## config.mk

```make
export PLATFORM = ihp-sg13g2
export DESIGN_NAME = pbpix_sender
export DESIGN_NICKNAME = d
export VERILOG_FILES = /design/src/rtl/pbpix_sender.sv
export SDC_FILE = /design/constraint.sdc
export NUM_CORES = 1
export LEC_CHECK = 0
export ABC_AREA = 1
export BUFFER_PORTS_ARGS = -buffer_cell sg13g2_buf_4
export CAP_MARGIN = 20
export CELL_PAD_IN_SITES_DETAIL_PLACEMENT = 0
export CELL_PAD_IN_SITES_GLOBAL_PLACEMENT = 1
export CORE_MARGIN = 25
export CORE_UTILIZATION = 40
export CTS_CLUSTER_DIAMETER = 100
export DETAILED_ROUTE_END_ITERATION = 12
export PLACE_DENSITY = 0.83
export SYNTH_ARGS = -nofsm -noshare
export SYNTH_HDL_FRONTEND = slang
export SYNTH_SLANG_ARGS = --single-unit
```

## constraint.sdc

```tcl
create_clock -name i_clk -period 1.75 [get_ports i_clk]
set_clock_uncertainty 0.05 [all_clocks]
set_input_delay 0.175 -clock i_clk [delete_from_list [all_inputs] [get_ports i_clk]]
set_output_delay 0.175 -clock i_clk [all_outputs]
set_load 0.01 [all_outputs]
```

## src/rtl/pbpix_sender.sv

```systemverilog
// Transmit end of the pbpix rdy/ack/zero handshake: buffers upstream words in a
// small FIFO, masks them, flags all-zero words and issues exactly len pixels per pass.
module pbpix_sender #(
    parameter int DWd   = 16,
    parameter int Depth = 2,
    parameter int LenWd = 10
) (
    input  logic             i_clk,
    input  logic             i_rstn,
    input  logic             i_cont_start,
    input  logic [LenWd-1:0] i_cont_len,
    input  logic [DWd-1:0]   i_cont_mask,
    input  logic             i_cont_stall,
    input  logic             i_src_valid,
    input  logic [DWd-1:0]   i_src_data,
    output logic             o_src_ready,
    output logic [DWd-1:0]   o_pix,
    output logic             o_pix_rdy,
    input  logic             i_pix_ack,
    output logic             o_pix_zero,
    output logic             o_busy,
    output logic             o_done,
    output logic [LenWd-1:0] o_cnt
);

    localparam int PtrWd = (Depth > 1) ? $clog2(Depth) : 1;
    localparam int OccWd = PtrWd + 1;

    localparam logic [0:0] S_IDLE = 1'b0;
    localparam logic [0:0] S_RUN  = 1'b1;

    logic [0:0]       state;
    logic [LenWd-1:0] acc_cnt;
    logic [DWd-1:0]   r_mask;
    logic [DWd-1:0]   fifo_data [Depth];
    logic             fifo_zero [Depth];
    logic [PtrWd-1:0] wr_ptr;
    logic [PtrWd-1:0] rd_ptr;
    logic [OccWd-1:0] occ;
    logic             full;
    logic             empty;
    logic             start_ok;
    logic             push;
    logic             pop;
    logic [DWd-1:0]   masked;

    assign full     = (occ == OccWd'(Depth));
    assign empty    = (occ == '0);
    assign masked   = i_src_data & r_mask;
    assign start_ok = (state == S_IDLE) && i_cont_start && i_cont_stall;

    // Ready deliberately ignores ack so a full FIFO never accepts, even while draining.
    assign o_src_ready = (state == S_RUN) && !full && (acc_cnt != '0) && i_cont_stall;
    assign o_pix_rdy   = !empty && i_cont_stall;
    assign push        = i_src_valid && o_src_ready;
    assign pop         = o_pix_rdy && i_pix_ack;

    assign o_pix      = empty ? '0 : fifo_data[rd_ptr];
    assign o_pix_zero = empty ? 1'b1 : fifo_zero[rd_ptr];
    assign o_busy     = (state == S_RUN);

    always_ff @(posedge i_clk) begin
        if (!i_rstn) begin
            state   <= S_IDLE;
            acc_cnt <= '0;
            o_cnt   <= '0;
            r_mask  <= '0;
            o_done  <= 1'b0;
            wr_ptr  <= '0;
            rd_ptr  <= '0;
            occ     <= '0;
        end else if (i_cont_stall) begin
            o_done <= 1'b0;

            if (start_ok) begin
                if (i_cont_len == '0) begin
                    o_done <= 1'b1;
                end else begin
                    state   <= S_RUN;
                    acc_cnt <= i_cont_len;
                    o_cnt   <= i_cont_len;
                    r_mask  <= i_cont_mask;
                end
            end

            if (push) begin
                wr_ptr  <= wr_ptr + PtrWd'(1);
                acc_cnt <= acc_cnt - LenWd'(1);
            end

            if (pop) begin
                rd_ptr <= rd_ptr + PtrWd'(1);
                o_cnt  <= o_cnt - LenWd'(1);
                if ((state == S_RUN) && (o_cnt == LenWd'(1))) begin
                    state  <= S_IDLE;
                    o_done <= 1'b1;
                end
            end

            case ({push, pop})
                2'b10:   occ <= occ + OccWd'(1);
                2'b01:   occ <= occ - OccWd'(1);
                default: occ <= occ;
            endcase
        end
    end

    // Storage needs no reset: the head is only visible while occupancy is nonzero.
    always_ff @(posedge i_clk) begin
        if (i_rstn && push) begin
            fifo_data[wr_ptr] <= masked;
            fifo_zero[wr_ptr] <= (masked == '0);
        end
    end

endmodule

```

## ihp-sg13g2_excerpts/config.mk

```make
# Some lines of ihp-sg13g2/config.mk
# A value set with ?= is a default, which the design's own settings replace.
export DONT_USE_CELLS += \
sg13g2_lgcp_1 \
sg13g2_sighold \
sg13g2_slgcp_1 \
sg13g2_dfrbp_2
export CORE_MARGIN ?= 17.5
export PLACE_DENSITY ?= 0.65
export MIN_ROUTING_LAYER    ?= Metal2
export MAX_ROUTING_LAYER    ?= Metal5
```

## ihp-sg13g2_excerpts/tech.lef

```lef
# Some lines of ihp-sg13g2/lef/sg13g2_tech.lef
LAYER Metal2
  TYPE ROUTING ;
  DIRECTION VERTICAL ;
  PITCH 0.48 ;
  WIDTH 0.20 ;
END Metal2
LAYER Metal3
  TYPE ROUTING ;
  DIRECTION HORIZONTAL ;
  PITCH 0.42 ;
  WIDTH 0.20 ;
END Metal3
LAYER Metal4
  TYPE ROUTING ;
  DIRECTION VERTICAL ;
  PITCH 0.48 ;
  WIDTH 0.20 ;
END Metal4
LAYER Metal5
  TYPE ROUTING ;
  DIRECTION HORIZONTAL ;
  PITCH 0.42 ;
  WIDTH 0.20 ;
END Metal5
# Some lines of ihp-sg13g2/lef/sg13g2_stdcell.lef
SITE CoreSite
  CLASS CORE ;
  SIZE 0.48 BY 3.78 ;
END CoreSite
```

## ihp-sg13g2_excerpts/setRC.tcl

```tcl
# Some lines of ihp-sg13g2/setRC.tcl
# Resistance in kohm and capacitance in pF, per um of wire. Final timing uses extracted values instead.
set_layer_rc -layer Metal2 -resistance 2.53519E-03 -capacitance 1.69121E-04
set_layer_rc -layer Metal3 -resistance 1.54329E-03 -capacitance 1.82832E-04
set_layer_rc -layer Metal4 -resistance 6.31424E-04 -capacitance 1.66454E-04
set_layer_rc -layer Metal5 -resistance 6.84051E-04 -capacitance 8.57431E-05
set_wire_rc -signal -resistance 2.07259E-03 -capacitance 1.73072E-04
set_wire_rc -clock -resistance 2.48603E-03 -capacitance 1.44812E-04
```

## ihp-sg13g2_excerpts/cells.lib

```liberty
/* Excerpt of the cell library that the flow read, with its values unchanged. It holds, for a
   selection of cell families, the type with the most total area after synthesis of the first run.
   It also covers part of the worst setup path after synthesis of the first run. Some of that path's
   arcs have their delay table, with only the index points near the path's slews and loads. Of an
   arc's conditions, only those that set its delay on the path are kept. Other cells, attributes and
   tables are omitted. */
/* ihp-sg13g2/lib/sg13g2_stdcell_typ_1p20V_25C.lib */
library (sg13g2_stdcell_typ_1p20V_25C) {
  delay_model : table_lookup;
  capacitive_load_unit (1,pf);
  leakage_power_unit : "1pW";
  time_unit : "1ns";
  voltage_unit : "1V";
  nom_temperature : 25;
  nom_voltage : 1.2;
  operating_conditions (sg13g2_stdcell_typ_1p20V_25C) {
    process : 1;
    temperature : 25;
    voltage : 1.2;
  }
  lu_table_template (TIMING_DELAY_7x7ds1) {
    variable_1 : input_net_transition;
    variable_2 : total_output_net_capacitance;
  }
  cell (sg13g2_a21oi_1) {
    area : 9.072;
    cell_leakage_power : 114.477;
    pin (Y) {
      direction : "output";
      function : "!((A1*A2)+B1)";
      max_capacitance : 0.3;
    }
    pin (A1) {
      direction : "input";
      capacitance : 0.00301392;
    }
    pin (A2) {
      direction : "input";
      capacitance : 0.00304949;
    }
    pin (B1) {
      direction : "input";
      capacitance : 0.00287829;
    }
  }
  cell (sg13g2_buf_2) {
    area : 9.072;
    pin (X) {
      direction : "output";
      function : "A";
      max_capacitance : 0.6;
      timing () {
        related_pin : "A";
        timing_sense : positive_unate;
        timing_type : combinational;
        cell_rise (TIMING_DELAY_7x7ds1) {
          index_1 ("0.0186, 0.0966");
          index_2 ("0.001, 0.0468");
          values ( \
            "0.0560683, 0.126202", \
            "0.0935084, 0.164723" \
          );
        }
      }
    }
    pin (A) {
      direction : "input";
      capacitance : 0.00261926;
    }
  }
  cell (sg13g2_dfrbpq_1) {
    area : 48.9888;
    cell_leakage_power : 510.516;
    pin (Q) {
      direction : "output";
      function : "IQ";
      max_capacitance : 0.3;
    }
    pin (CLK) {
      direction : "input";
      capacitance : 0.00276968;
    }
    pin (D) {
      direction : "input";
      capacitance : 0.00141962;
    }
    pin (RESET_B) {
      direction : "input";
      capacitance : 0.00508666;
    }
    ff (IQ,IQN) {
      clear : "RESET_B'";
      clocked_on : "CLK";
      next_state : "D";
    }
  }
  cell (sg13g2_nand4_1) {
    area : 10.8864;
    pin (Y) {
      direction : "output";
      function : "!(A*B*C*D)";
      max_capacitance : 0.3;
      timing () {
        related_pin : "A";
        timing_sense : negative_unate;
        timing_type : combinational;
        cell_fall (TIMING_DELAY_7x7ds1) {
          index_1 ("0.0186, 0.0966, 0.174");
          index_2 ("0.001, 0.0234, 0.039");
          values ( \
            "0.0571422, 0.23621, 0.358715", \
            "0.0832838, 0.269501, 0.392465", \
            "0.101703, 0.302745, 0.426483" \
          );
        }
      }
    }
    pin (A) {
      direction : "input";
      capacitance : 0.00287103;
    }
    pin (B) {
      direction : "input";
      capacitance : 0.00301034;
    }
    pin (C) {
      direction : "input";
      capacitance : 0.00302907;
    }
    pin (D) {
      direction : "input";
      capacitance : 0.00299934;
    }
  }
  cell (sg13g2_nor2_2) {
    area : 10.8864;
    pin (Y) {
      direction : "output";
      function : "!(A+B)";
      max_capacitance : 0.3;
      timing () {
        related_pin : "A";
        timing_sense : negative_unate;
        timing_type : combinational;
        cell_rise (TIMING_DELAY_7x7ds1) {
          index_1 ("0.0186, 0.0966, 0.174");
          index_2 ("0.001, 0.0234");
          values ( \
            "0.0393946, 0.106203", \
            "0.0627281, 0.136898", \
            "0.0745904, 0.16073" \
          );
        }
      }
    }
    pin (A) {
      direction : "input";
      capacitance : 0.00580332;
    }
    pin (B) {
      direction : "input";
      capacitance : 0.00560432;
    }
  }
  cell (sg13g2_o21ai_1) {
    area : 9.072;
    cell_leakage_power : 126.64;
    pin (Y) {
      direction : "output";
      function : "!((A1+A2)*B1)";
      max_capacitance : 0.3;
      timing () {
        related_pin : "B1";
        timing_sense : negative_unate;
        timing_type : combinational;
        when : "(!A1 * A2)";
        cell_rise (TIMING_DELAY_7x7ds1) {
          index_1 ("0.0186, 0.0966");
          index_2 ("0.001, 0.0234, 0.039");
          values ( \
            "0.0262113, 0.103863, 0.156151", \
            "0.049992, 0.147256, 0.200681" \
          );
        }
      }
    }
    pin (A1) {
      direction : "input";
      capacitance : 0.00337155;
    }
    pin (A2) {
      direction : "input";
      capacitance : 0.0033406;
    }
    pin (B1) {
      direction : "input";
      capacitance : 0.00320963;
    }
  }
}
```

; ---- Yosys cells after proc, flatten, opt, wreduce, memory -nomap -nowiden
; Memories as Yosys holds them, arrays and structs flattened. A register that Yosys moved wholly into a read port is not among the register bits.
; Index checks and enable logic that the tools add are counted.
[classes]
addsub = 6
eq_ne = 6
n_mux = 21
n_bitwise = 3
reduce_logical = 25
[ops]
columns = operator, count
row1 = 10-bit 2-to-1 mux, 4
row2 = 10-bit by 1-bit subtractor with 10-bit output (second input constant), 2
row3 = 16-bit AND, 1
row4 = 16-bit zero test, 1
row5 = 16-bit 2-to-1 mux, 1
row6 = 1-bit 2-to-1 mux, 15
row7 = 10-bit by 1-bit == test with 1-bit output (second input constant), 1
row8 = 1-bit logical AND, 10
row9 = 10-bit zero test, 1
row10 = 10-bit nonzero test, 1
row11 = 3-bit AND reduction, 3
row12 = 2-bit AND reduction, 3
row13 = 2-bit nonzero test, 3
row14 = 2-bit == test (second input constant), 2
row15 = 2-bit != test (second input constant), 2
row16 = 2-bit one-hot mux with 2 select lines, 1
row17 = 1-bit adder (second input constant), 2
row18 = 2-bit by 1-bit adder with 2-bit output (second input constant), 1
row19 = 2-bit by 1-bit == test with 1-bit output (second input constant), 1
row20 = 1-bit zero test, 2
row21 = 2-bit zero test, 1
row22 = 1-bit inverter, 2
row23 = 2-bit by 1-bit subtractor with 2-bit output (second input constant), 1
[totals]
reg_bits = 42
ram_bits = 34
inputBits = 48
elab_cells = 71
n_memories = 2
[memory_table]
columns = memory, depth, width, rd, rd_clocked_by_memory_dff, write_ports, line
row1 = fifo_data, 2, 16, 1, 1, 1, 35  ; logic [DWd-1:0] fifo_data [Depth];
row2 = fifo_zero, 2, 1, 1, 1, 1, 36  ; logic fifo_zero [Depth];

; ---- Depth between registers and ports, before layout
; Gate-level depths: netlist of the first run.
[depth]
word_depth = 9
depth_mapped = 9

; ---- Worst setup path before layout of the first run
; No wires, ideal clock.
[synth_path]
path_type = reg-to-reg
startpoint = reg acc_cnt[0]
endpoint = reg acc_cnt[3]
arrival_ns = 1.264
t_required_ns = 1.574
path_slack_ns = 0.310
path_stages_with_launch = 10
path_cell_list = dfrbpq_1 > nor2_2 > nand4_1 > nor3_2 > nand4_1 > nand2_2 > buf_2 > nand2b_1 > o21ai_1 > a21oi_1
[synth_via]
elab_chain_len = 6
elab_cells_between_ends = 9
cone_classes = add/sub: 1 / eq/ne: 1 / mux: 1 / reduce/logical: 6
[synth_rtl]
columns = item, line
row1 = from (decl), 33  ; logic [LenWd-1:0] acc_cnt;
row2 = from (signal assigned), 80  ; acc_cnt <= i_cont_len;
row3 = from (signal assigned), 88  ; acc_cnt <= acc_cnt - LenWd'(1);
row4 = branches (longest 6 deep; another with 10-bit by 1-bit subtractor with 10-bit output), --
; Several ways; the timed one is not identified.
; A chain may end at the register's enable or synchronous reset.

; ---- Worst setup path after layout of the first run
[layout_path]
startpoint = reg acc_cnt[1]
endpoint = out o_src_ready
[layout_via]
elab_chain_len = 3
[layout_rtl]
columns = item, line
row1 = 10-bit nonzero test, 53  ; assign o_src_ready = (state == S_RUN) && !full && (acc_cnt != '0) && i_cont_stall;
row2 = 1-bit logical AND (2 in a row), 53
row3 = to (decl), 16  ; output logic o_src_ready,
; No other way between the ends.

; ---- The excerpt's cells in the synthesized netlist of the first run
[synth_cell_usage]
columns = cell_type, count, area_um2
row1 = dfrbpq_1, 77, 3772.1
row2 = a21oi_1, 99, 898.1
row3 = o21ai_1, 55, 499.0
row4 = nand4_1, 8, 87.1
row5 = buf_2, 6, 54.4
row6 = nor2_2, 2, 21.8
row7 = types not in the excerpt (23), 236, 1796.2
row8 = all cells, 483, 7128.7

; ---- Worst setup path after synthesis of the first run, arc by arc
; No wires, ideal clock.
[synth_path_start]
path_type = reg-to-reg
launch_clock_arrival_ns = 0.0000
[synth_path_arcs]
columns = cell_type, arc, edges, input_slew_ns, output_load_pF, cell_delay_ns, out_arrival_ns
row1 = dfrbpq_1, CLK -> Q, rise -> fall, 0.0000, 0.0173, 0.1853, 0.1853
row2 = nor2_2, A -> Y, fall -> rise, 0.0613, 0.0139, 0.0930, 0.2783
row3 = nand4_1, A -> Y, rise -> fall, 0.0790, 0.0165, 0.2053, 0.4836
row4 = nor3_2, C -> Y, fall -> rise, 0.2154, 0.0136, 0.1549, 0.6385
row5 = nand4_1, A -> Y, rise -> fall, 0.1455, 0.0137, 0.2060, 0.8445
row6 = nand2_2, A -> Y, fall -> rise, 0.1953, 0.0259, 0.1151, 0.9596
row7 = buf_2, A -> X, rise -> rise, 0.0931, 0.0318, 0.1397, 1.0992
row8 = nand2b_1, B -> Y, rise -> fall, 0.0763, 0.0031, 0.0649, 1.1641
row9 = o21ai_1, B1 -> Y, fall -> rise, 0.0390, 0.0030, 0.0398, 1.2039
row10 = a21oi_1, A1 -> Y, rise -> fall, 0.0695, 0.0014, 0.0605, 1.2644
[synth_path_end]
arrival_ns = 1.2644
t_required_ns = 1.5740
path_slack_ns = 0.3096

==> results of run 1 <==
-- critical path, stage by stage, from the launching register on --
cell      delay, ps
dfrbpq_1        200
nor2_2          100
nand4_1         180
nor3_2          160
nand4_1         170
buf_2           130
and2_1           70
buf_4            80
-- power groups by stage --
stage	Clock [mW]	Combinational [mW]	Sequential (mW)
floorplan	0	0.461	2.87
global placement	0	0.821	2.90
detailed placement	0	0.838	2.90
CTS	1.19	0.874	2.88
global route	1.27	0.993	2.90
finish	1.16	0.886	2.88
-- logic make-up after synthesis --
family | after synthesis
compound gates | 159
simple gates | 153
buf+inv | 87
flops | 77
xor+xnor | 5
mux | 1
other cells | 1
-- flip-flops by register name, indices dropped and copies added, names as in the netlist, 2 cells and up, named ones only --
register,cells
acc_cnt,10
fifo_data,32
fifo_zero,2
o_cnt,10
occ,2
r_mask,16
-- timing repair --
action | 4_1_cts | 5_1_grt
endpoints found under the hold margin | 24 | 6
gates resized for setup | 0 | 5
setup buffers | 0 | 5
endpoints found under the setup margin | 0 | 7
hold buffers | 21 | 6
-- worst max-delay path by stage --
| stage | to | slack [ps] | cells after the start | from |
|---|---|---|---|---|
| 2_1_floorplan | acc_cnt[3] | 310 | 9 | acc_cnt[0] |
| 3_3_place_gp | acc_cnt[3] | 260 | 10 | acc_cnt[0] |
| 3_5_place_dp | acc_cnt[3] | 130 | 10 | acc_cnt[0] |
| 4_1_cts | o_src_ready | 20 | 7 | acc_cnt[0] |
| 5_1_grt | o_src_ready | -30 | 7 | acc_cnt[1] |
| 6_report | o_src_ready | 90 | 7 | acc_cnt[1] |
-- layout make-up --
| class | instances | area [µm²] | area share (%) |
|---|---|---|---|
| Clock inverter | 3 | 16.33 | 0.1665 |
| Clock buffer | 17 | 391.9 | 3.997 |
| Sequential cell | 77 | 3774 | 38.49 |
| Inverter | 65 | 359.3 | 3.664 |
| Tie cell | 77 | 558.8 | 5.699 |
| Multi-Input combinational cell | 318 | 2820 | 28.76 |
| Timing Repair Buffer | 147 | 1885 | 19.23 |
-- placed cells by master, fill, tap and decap left out, drive strengths merged, types with 27 or more instances in the layout --
cell	count
a21oi	99
buf	137
o21ai	55
nand2	55
dlygate4sd3	27
tiehi	77
dfrbpq	77
nor2	47
inv	68
-- layer usage --
layer	GRT usage [%]	vias up
Metal1	-	2023
Metal2	16.72	1718
Metal3	10.37	81
Metal4	0	0
Metal5	0	-
-- per-stage QoR --
step	setup TNS, ps	utilization (%)	hold slack, ps
2_1_floorplan	0	-	216.0
3_3_place_gp	0	52.12	225.2
3_5_place_dp	0	52.12	228.4
4_1_cts	0	56.52	0.2030
5_1_grt	-40.25	57.38	6.293
6_report	0	57.38	9.297
==> results.cfg, run 1 <==
[critical_path]
cp.arrival_ps = 1440
timing.rr.start = acc_cnt[1]
r2r-end = acc_cnt[3]
cp.required_ps = 1520
r2r.worst_path.cells = 11
cp-start-kind = flop
rrSetupSlack_ps = 130
cp_max_fo = 4
critical_path_class = flop to primary output
end_kind = primary output

[synth]
synth_compound_area_share_pct = 20.49
synth-xor-area-share_pct = 1.018
synthTopCellsByCount = a21oi_1 (99), dfrbpq_1 (77), inv_1 (64)
syn_avg_cell_area_um2 = 14.76
synth_comb_area_leader = compound AO/OA/AOI/OAI gates
synth-seq-area-share_pct = 52.91
netlist_top_cells_area = dfrbpq_1 (53%), a21oi_1 (13%), o21ai_1 (7.0%)
syn_inst = 483
synth_simple_gate_area_share_pct = 17.74
synth.distinct_cells = 29
yosysTopAreaCellShare_pct = 52.91
synth.mux.area_fraction_pct = 0.2545
ys_warn_count = 1
yosysTopAreaCell = dfrbpq_1
post-synth-top-count-cell = a21oi_1
synth_seq_cells = 77
netlist_area_mm2 = 0.007129
ys.flop_type = dfrbpq_1

[floorplan]
start_util_pct = 41.72
taps = 0
dieWidth_um = 183.5
die_h_um = 183.5
num_rows = 34
coreArea_mm2 = 0.01709
dieArea_mm2 = 0.03367
num_io_pins = 79

[status]
status = finished with violations
violations = fanout limit

[power_and_ir_drop]
powerDensity_mw_per_mm2 = 502.7
p_leak_nw = 514.8
power.total_mw = 4.929
power_switching_share_pct = 21.22
comb_power_share_pct = 18.0
seq_power_share_pct = 58.5
p_int_mw = 3.882
p_clk_share_pct = 23.6
ir_drop_v = 0.01708
p_sw_mw = 1.046

[drt]
vias_per_cell = 5.429
first_pass_iters = 4
finalWirelength_um = 16170
wl_per_cell_um = 22.96
antenna_left = 0
wl_metal3_um = 7175
drc = 0
top_layer_used = Metal4
wl_metal4_um = 371
wl_metal2_um = 8619
num_vias = 3822
drt-initial-drc-count = 208

[cts]
clkTransAtPathRegs_ps = 30
cts_tree = built
clkSinkCount = 77
clockBufferDepth = 2
h-tree-depth = 4
cts_root_buffer = buf_4
cts_buffers = 17
clock_latency_ps = 340

[finish]
finalNetCount = 751
fin_cells = 704
drive_gt1_share_pct = 15.20
area_growth_pct = 37.54
stdcell_area_mm2 = 0.009805
fillers = 959
n_antenna_cell = 0

[grt]
grt_pass1_vias = 3851
gr-total-overflow = 0
grt_pass1_wl_um = 25110
grt.total_usage_pct = 6.599
antenna_found_initial = 0
grt_max_degree = 17

[run]
drv_cap = 0

[placement]
dp.cells = 652
gp_congestion = 0.5403
io_buffer_count = 78
dp_hpwl_um = 12530
placed_cell_area_mm2 = 0.008907
post-place-ws_ps = 125.2

[worst_hold_path]
min_path_type = input port to flop
whs_endpoint = r_mask[13]
hp-start = i_cont_mask[13]
min_path_cells = 3

[sta]
period_needed_ps = 1660
setup_violations = 0
drv_fanout = 1
drv_slew = 0
max_slew.worst_pin.slew_ps = 277.3
slew_headroom_pct = 88.94
fmax_ghz = 0.6023
hold_viol_final = 0
fin_crit_sh_pct = 94.88
setup_slack_ps = 89.62
No activity file was read; power rests on OpenSTA's default activity.
==> inputs of run 2 (changes only) <==
--- a/config.mk
+++ b/config.mk
@@ -15,6 +15,7 @@
 export CTS_CLUSTER_DIAMETER = 100
 export DETAILED_ROUTE_END_ITERATION = 12
 export PLACE_DENSITY = 0.83
+export REMOVE_ABC_BUFFERS = 1
 export SYNTH_ARGS = -nofsm -noshare
 export SYNTH_HDL_FRONTEND = slang
 export SYNTH_SLANG_ARGS = --single-unit
==> results.cfg, run 2 (synthesis results as in run 1) <==
[sta]
tns_ps = 0
fmax_ghz = 0.6070
rsz0062_at_grt = false
drv_fanout = 1
slew_headroom_pct = 88.86
hold_viol_final = 0
drv_slew = 0
setup_slack_ps = 102.4
whs_ps = 13.33
period_needed_ps = 1648
fin_crit_sh_pct = 94.15
max_slew.worst_pin.slew_ps = 279.4
setup_violations = 0

[placement]
placed_cell_area_mm2 = 0.008961
post-place-ws_ps = 201.6
io_buffer_count = 78
gp_congestion = 0.5443
dp_hpwl_um = 12450

[power_and_ir_drop]
powerDensity_mw_per_mm2 = 503.3
power_switching_share_pct = 21.03
p_int_mw = 3.873
ir_drop_v = 0.009820
seq_power_share_pct = 58.8
p_sw_mw = 1.032
p_leak_nw = 511.7
p_clk_share_pct = 23.4
comb_power_share_pct = 17.8

[finish]
largest_register_ffs = 32
area_growth_pct = 36.70
stdcell_area_mm2 = 0.009745
finalNetCount = 745
regMostFlops = fifo_data
drive_gt1_share_pct = 15.04
final_common_cell = a21oi_1
n_antenna_cell = 0
largest_registers = fifo_data x32, r_mask x16
final_cell_mix = a21oi_1 (99), buf_4 (79), dfrbpq_1 (77), tiehi (77), inv_1 (67)

[drt]
finalWirelength_um = 15300
antenna_left = 0
first_pass_iters = 4
drc = 0
num_vias = 3713
drt-initial-drc-count = 178
vias_per_cell = 5.319
wl_per_cell_um = 21.92

[critical_path]
timing.rr.start = acc_cnt[0]
end_kind = primary output
crit_start = acc_cnt[0]
cp_max_fo = 4
cp.arrival_ps = 1420
cp.required_ps = 1520
critical_path_class = flop to primary output
cp-start-kind = flop

[floorplan]
dieArea_mm2 = 0.03367
coreArea_mm2 = 0.01709
start_util_pct = 41.72
dieWidth_um = 183.5
taps = 0
num_rows = 34
die_h_um = 183.5
num_io_pins = 79

[cts]
clock_latency_ps = 330
postCtsResizedCells = 0
h-tree-depth = 4
cts_root_buffer = buf_4
cts_tree = built
postCtsSetupBuffers = 0
clkSinkCount = 77
clkTransAtPathRegs_ps = 30
clockBufferDepth = 2
cts_buffers = 17
holdBufCountCts = 19

[grt]
grt_max_degree = 17
grt_pass1_vias = 3761
grt.total_usage_pct = 6.258
antenna_found_initial = 0
grt_pass1_wl_um = 23980
gr-total-overflow = 0

[run]
drv_cap = 0

[status]
status = finished with violations
violations = fanout limit

[worst_hold_path]
hp-start = i_cont_mask[8]
min_path_type = input port to flop
[run 2: critical path, cell delays in order, from the launching register on]
cell,delay (ps)
dfrbpq_1,210
nor2_2,110
nand4_1,160
nor3_2,160
nand4_1,160
buf_1,130
and2_1,80
buf_4,80
[run 2: cell type report]
class | count | area [µm²]
fillers | 979 | 7343
clock buffers | 17 | 391.9
flip-flops and latches | 77 | 3772
repair buffers | 141 | 1834
tie cells | 77 | 558.8
clock inverters | 3 | 16.33
multi-input cells | 318 | 2816
inverters | 65 | 355.6
[run 2: stage by stage]
| step | cells | total power, mW | utilization [%] |
|---|---|---|---|
| after floorplan | 537 | 3.317 | - |
| after global placement | 655 | 3.731 | 52.44 |
| after detailed placement | 655 | 3.758 | 52.44 |
| after CTS | 694 | 4.945 | 56.65 |
| after global routing | 698 | 5.139 | 57.03 |
| final | 698 | 4.905 | 57.03 |
[run 2: per-layer routing]
metal	track usage, %	vias up	wire (µm)
Metal2	15.33	1641	7924
Metal5	0	-	15
Metal4	0	2	239
Metal3	10.24	57	7121
Metal1	-	2013	-
[run 2: final timing paths]
path	end	slack (ps)	cells past startpoint
max	o_src_ready	100	7
min	r_mask[8]	10	3
max reg2reg	occ[0]	160	10
min reg2reg	r_mask[4]	240	2
[run 2: power by group through the flow]
| stage | registers (mW) | logic, mW | clock network, mW |
|---|---|---|---|
| floorplan | 2.88 | 0.434 | 0 |
| global placement | 2.90 | 0.833 | 0 |
| detailed placement | 2.91 | 0.851 | 0 |
| CTS | 2.88 | 0.883 | 1.18 |
| global route | 2.91 | 0.990 | 1.24 |
| finish | 2.88 | 0.875 | 1.15 |
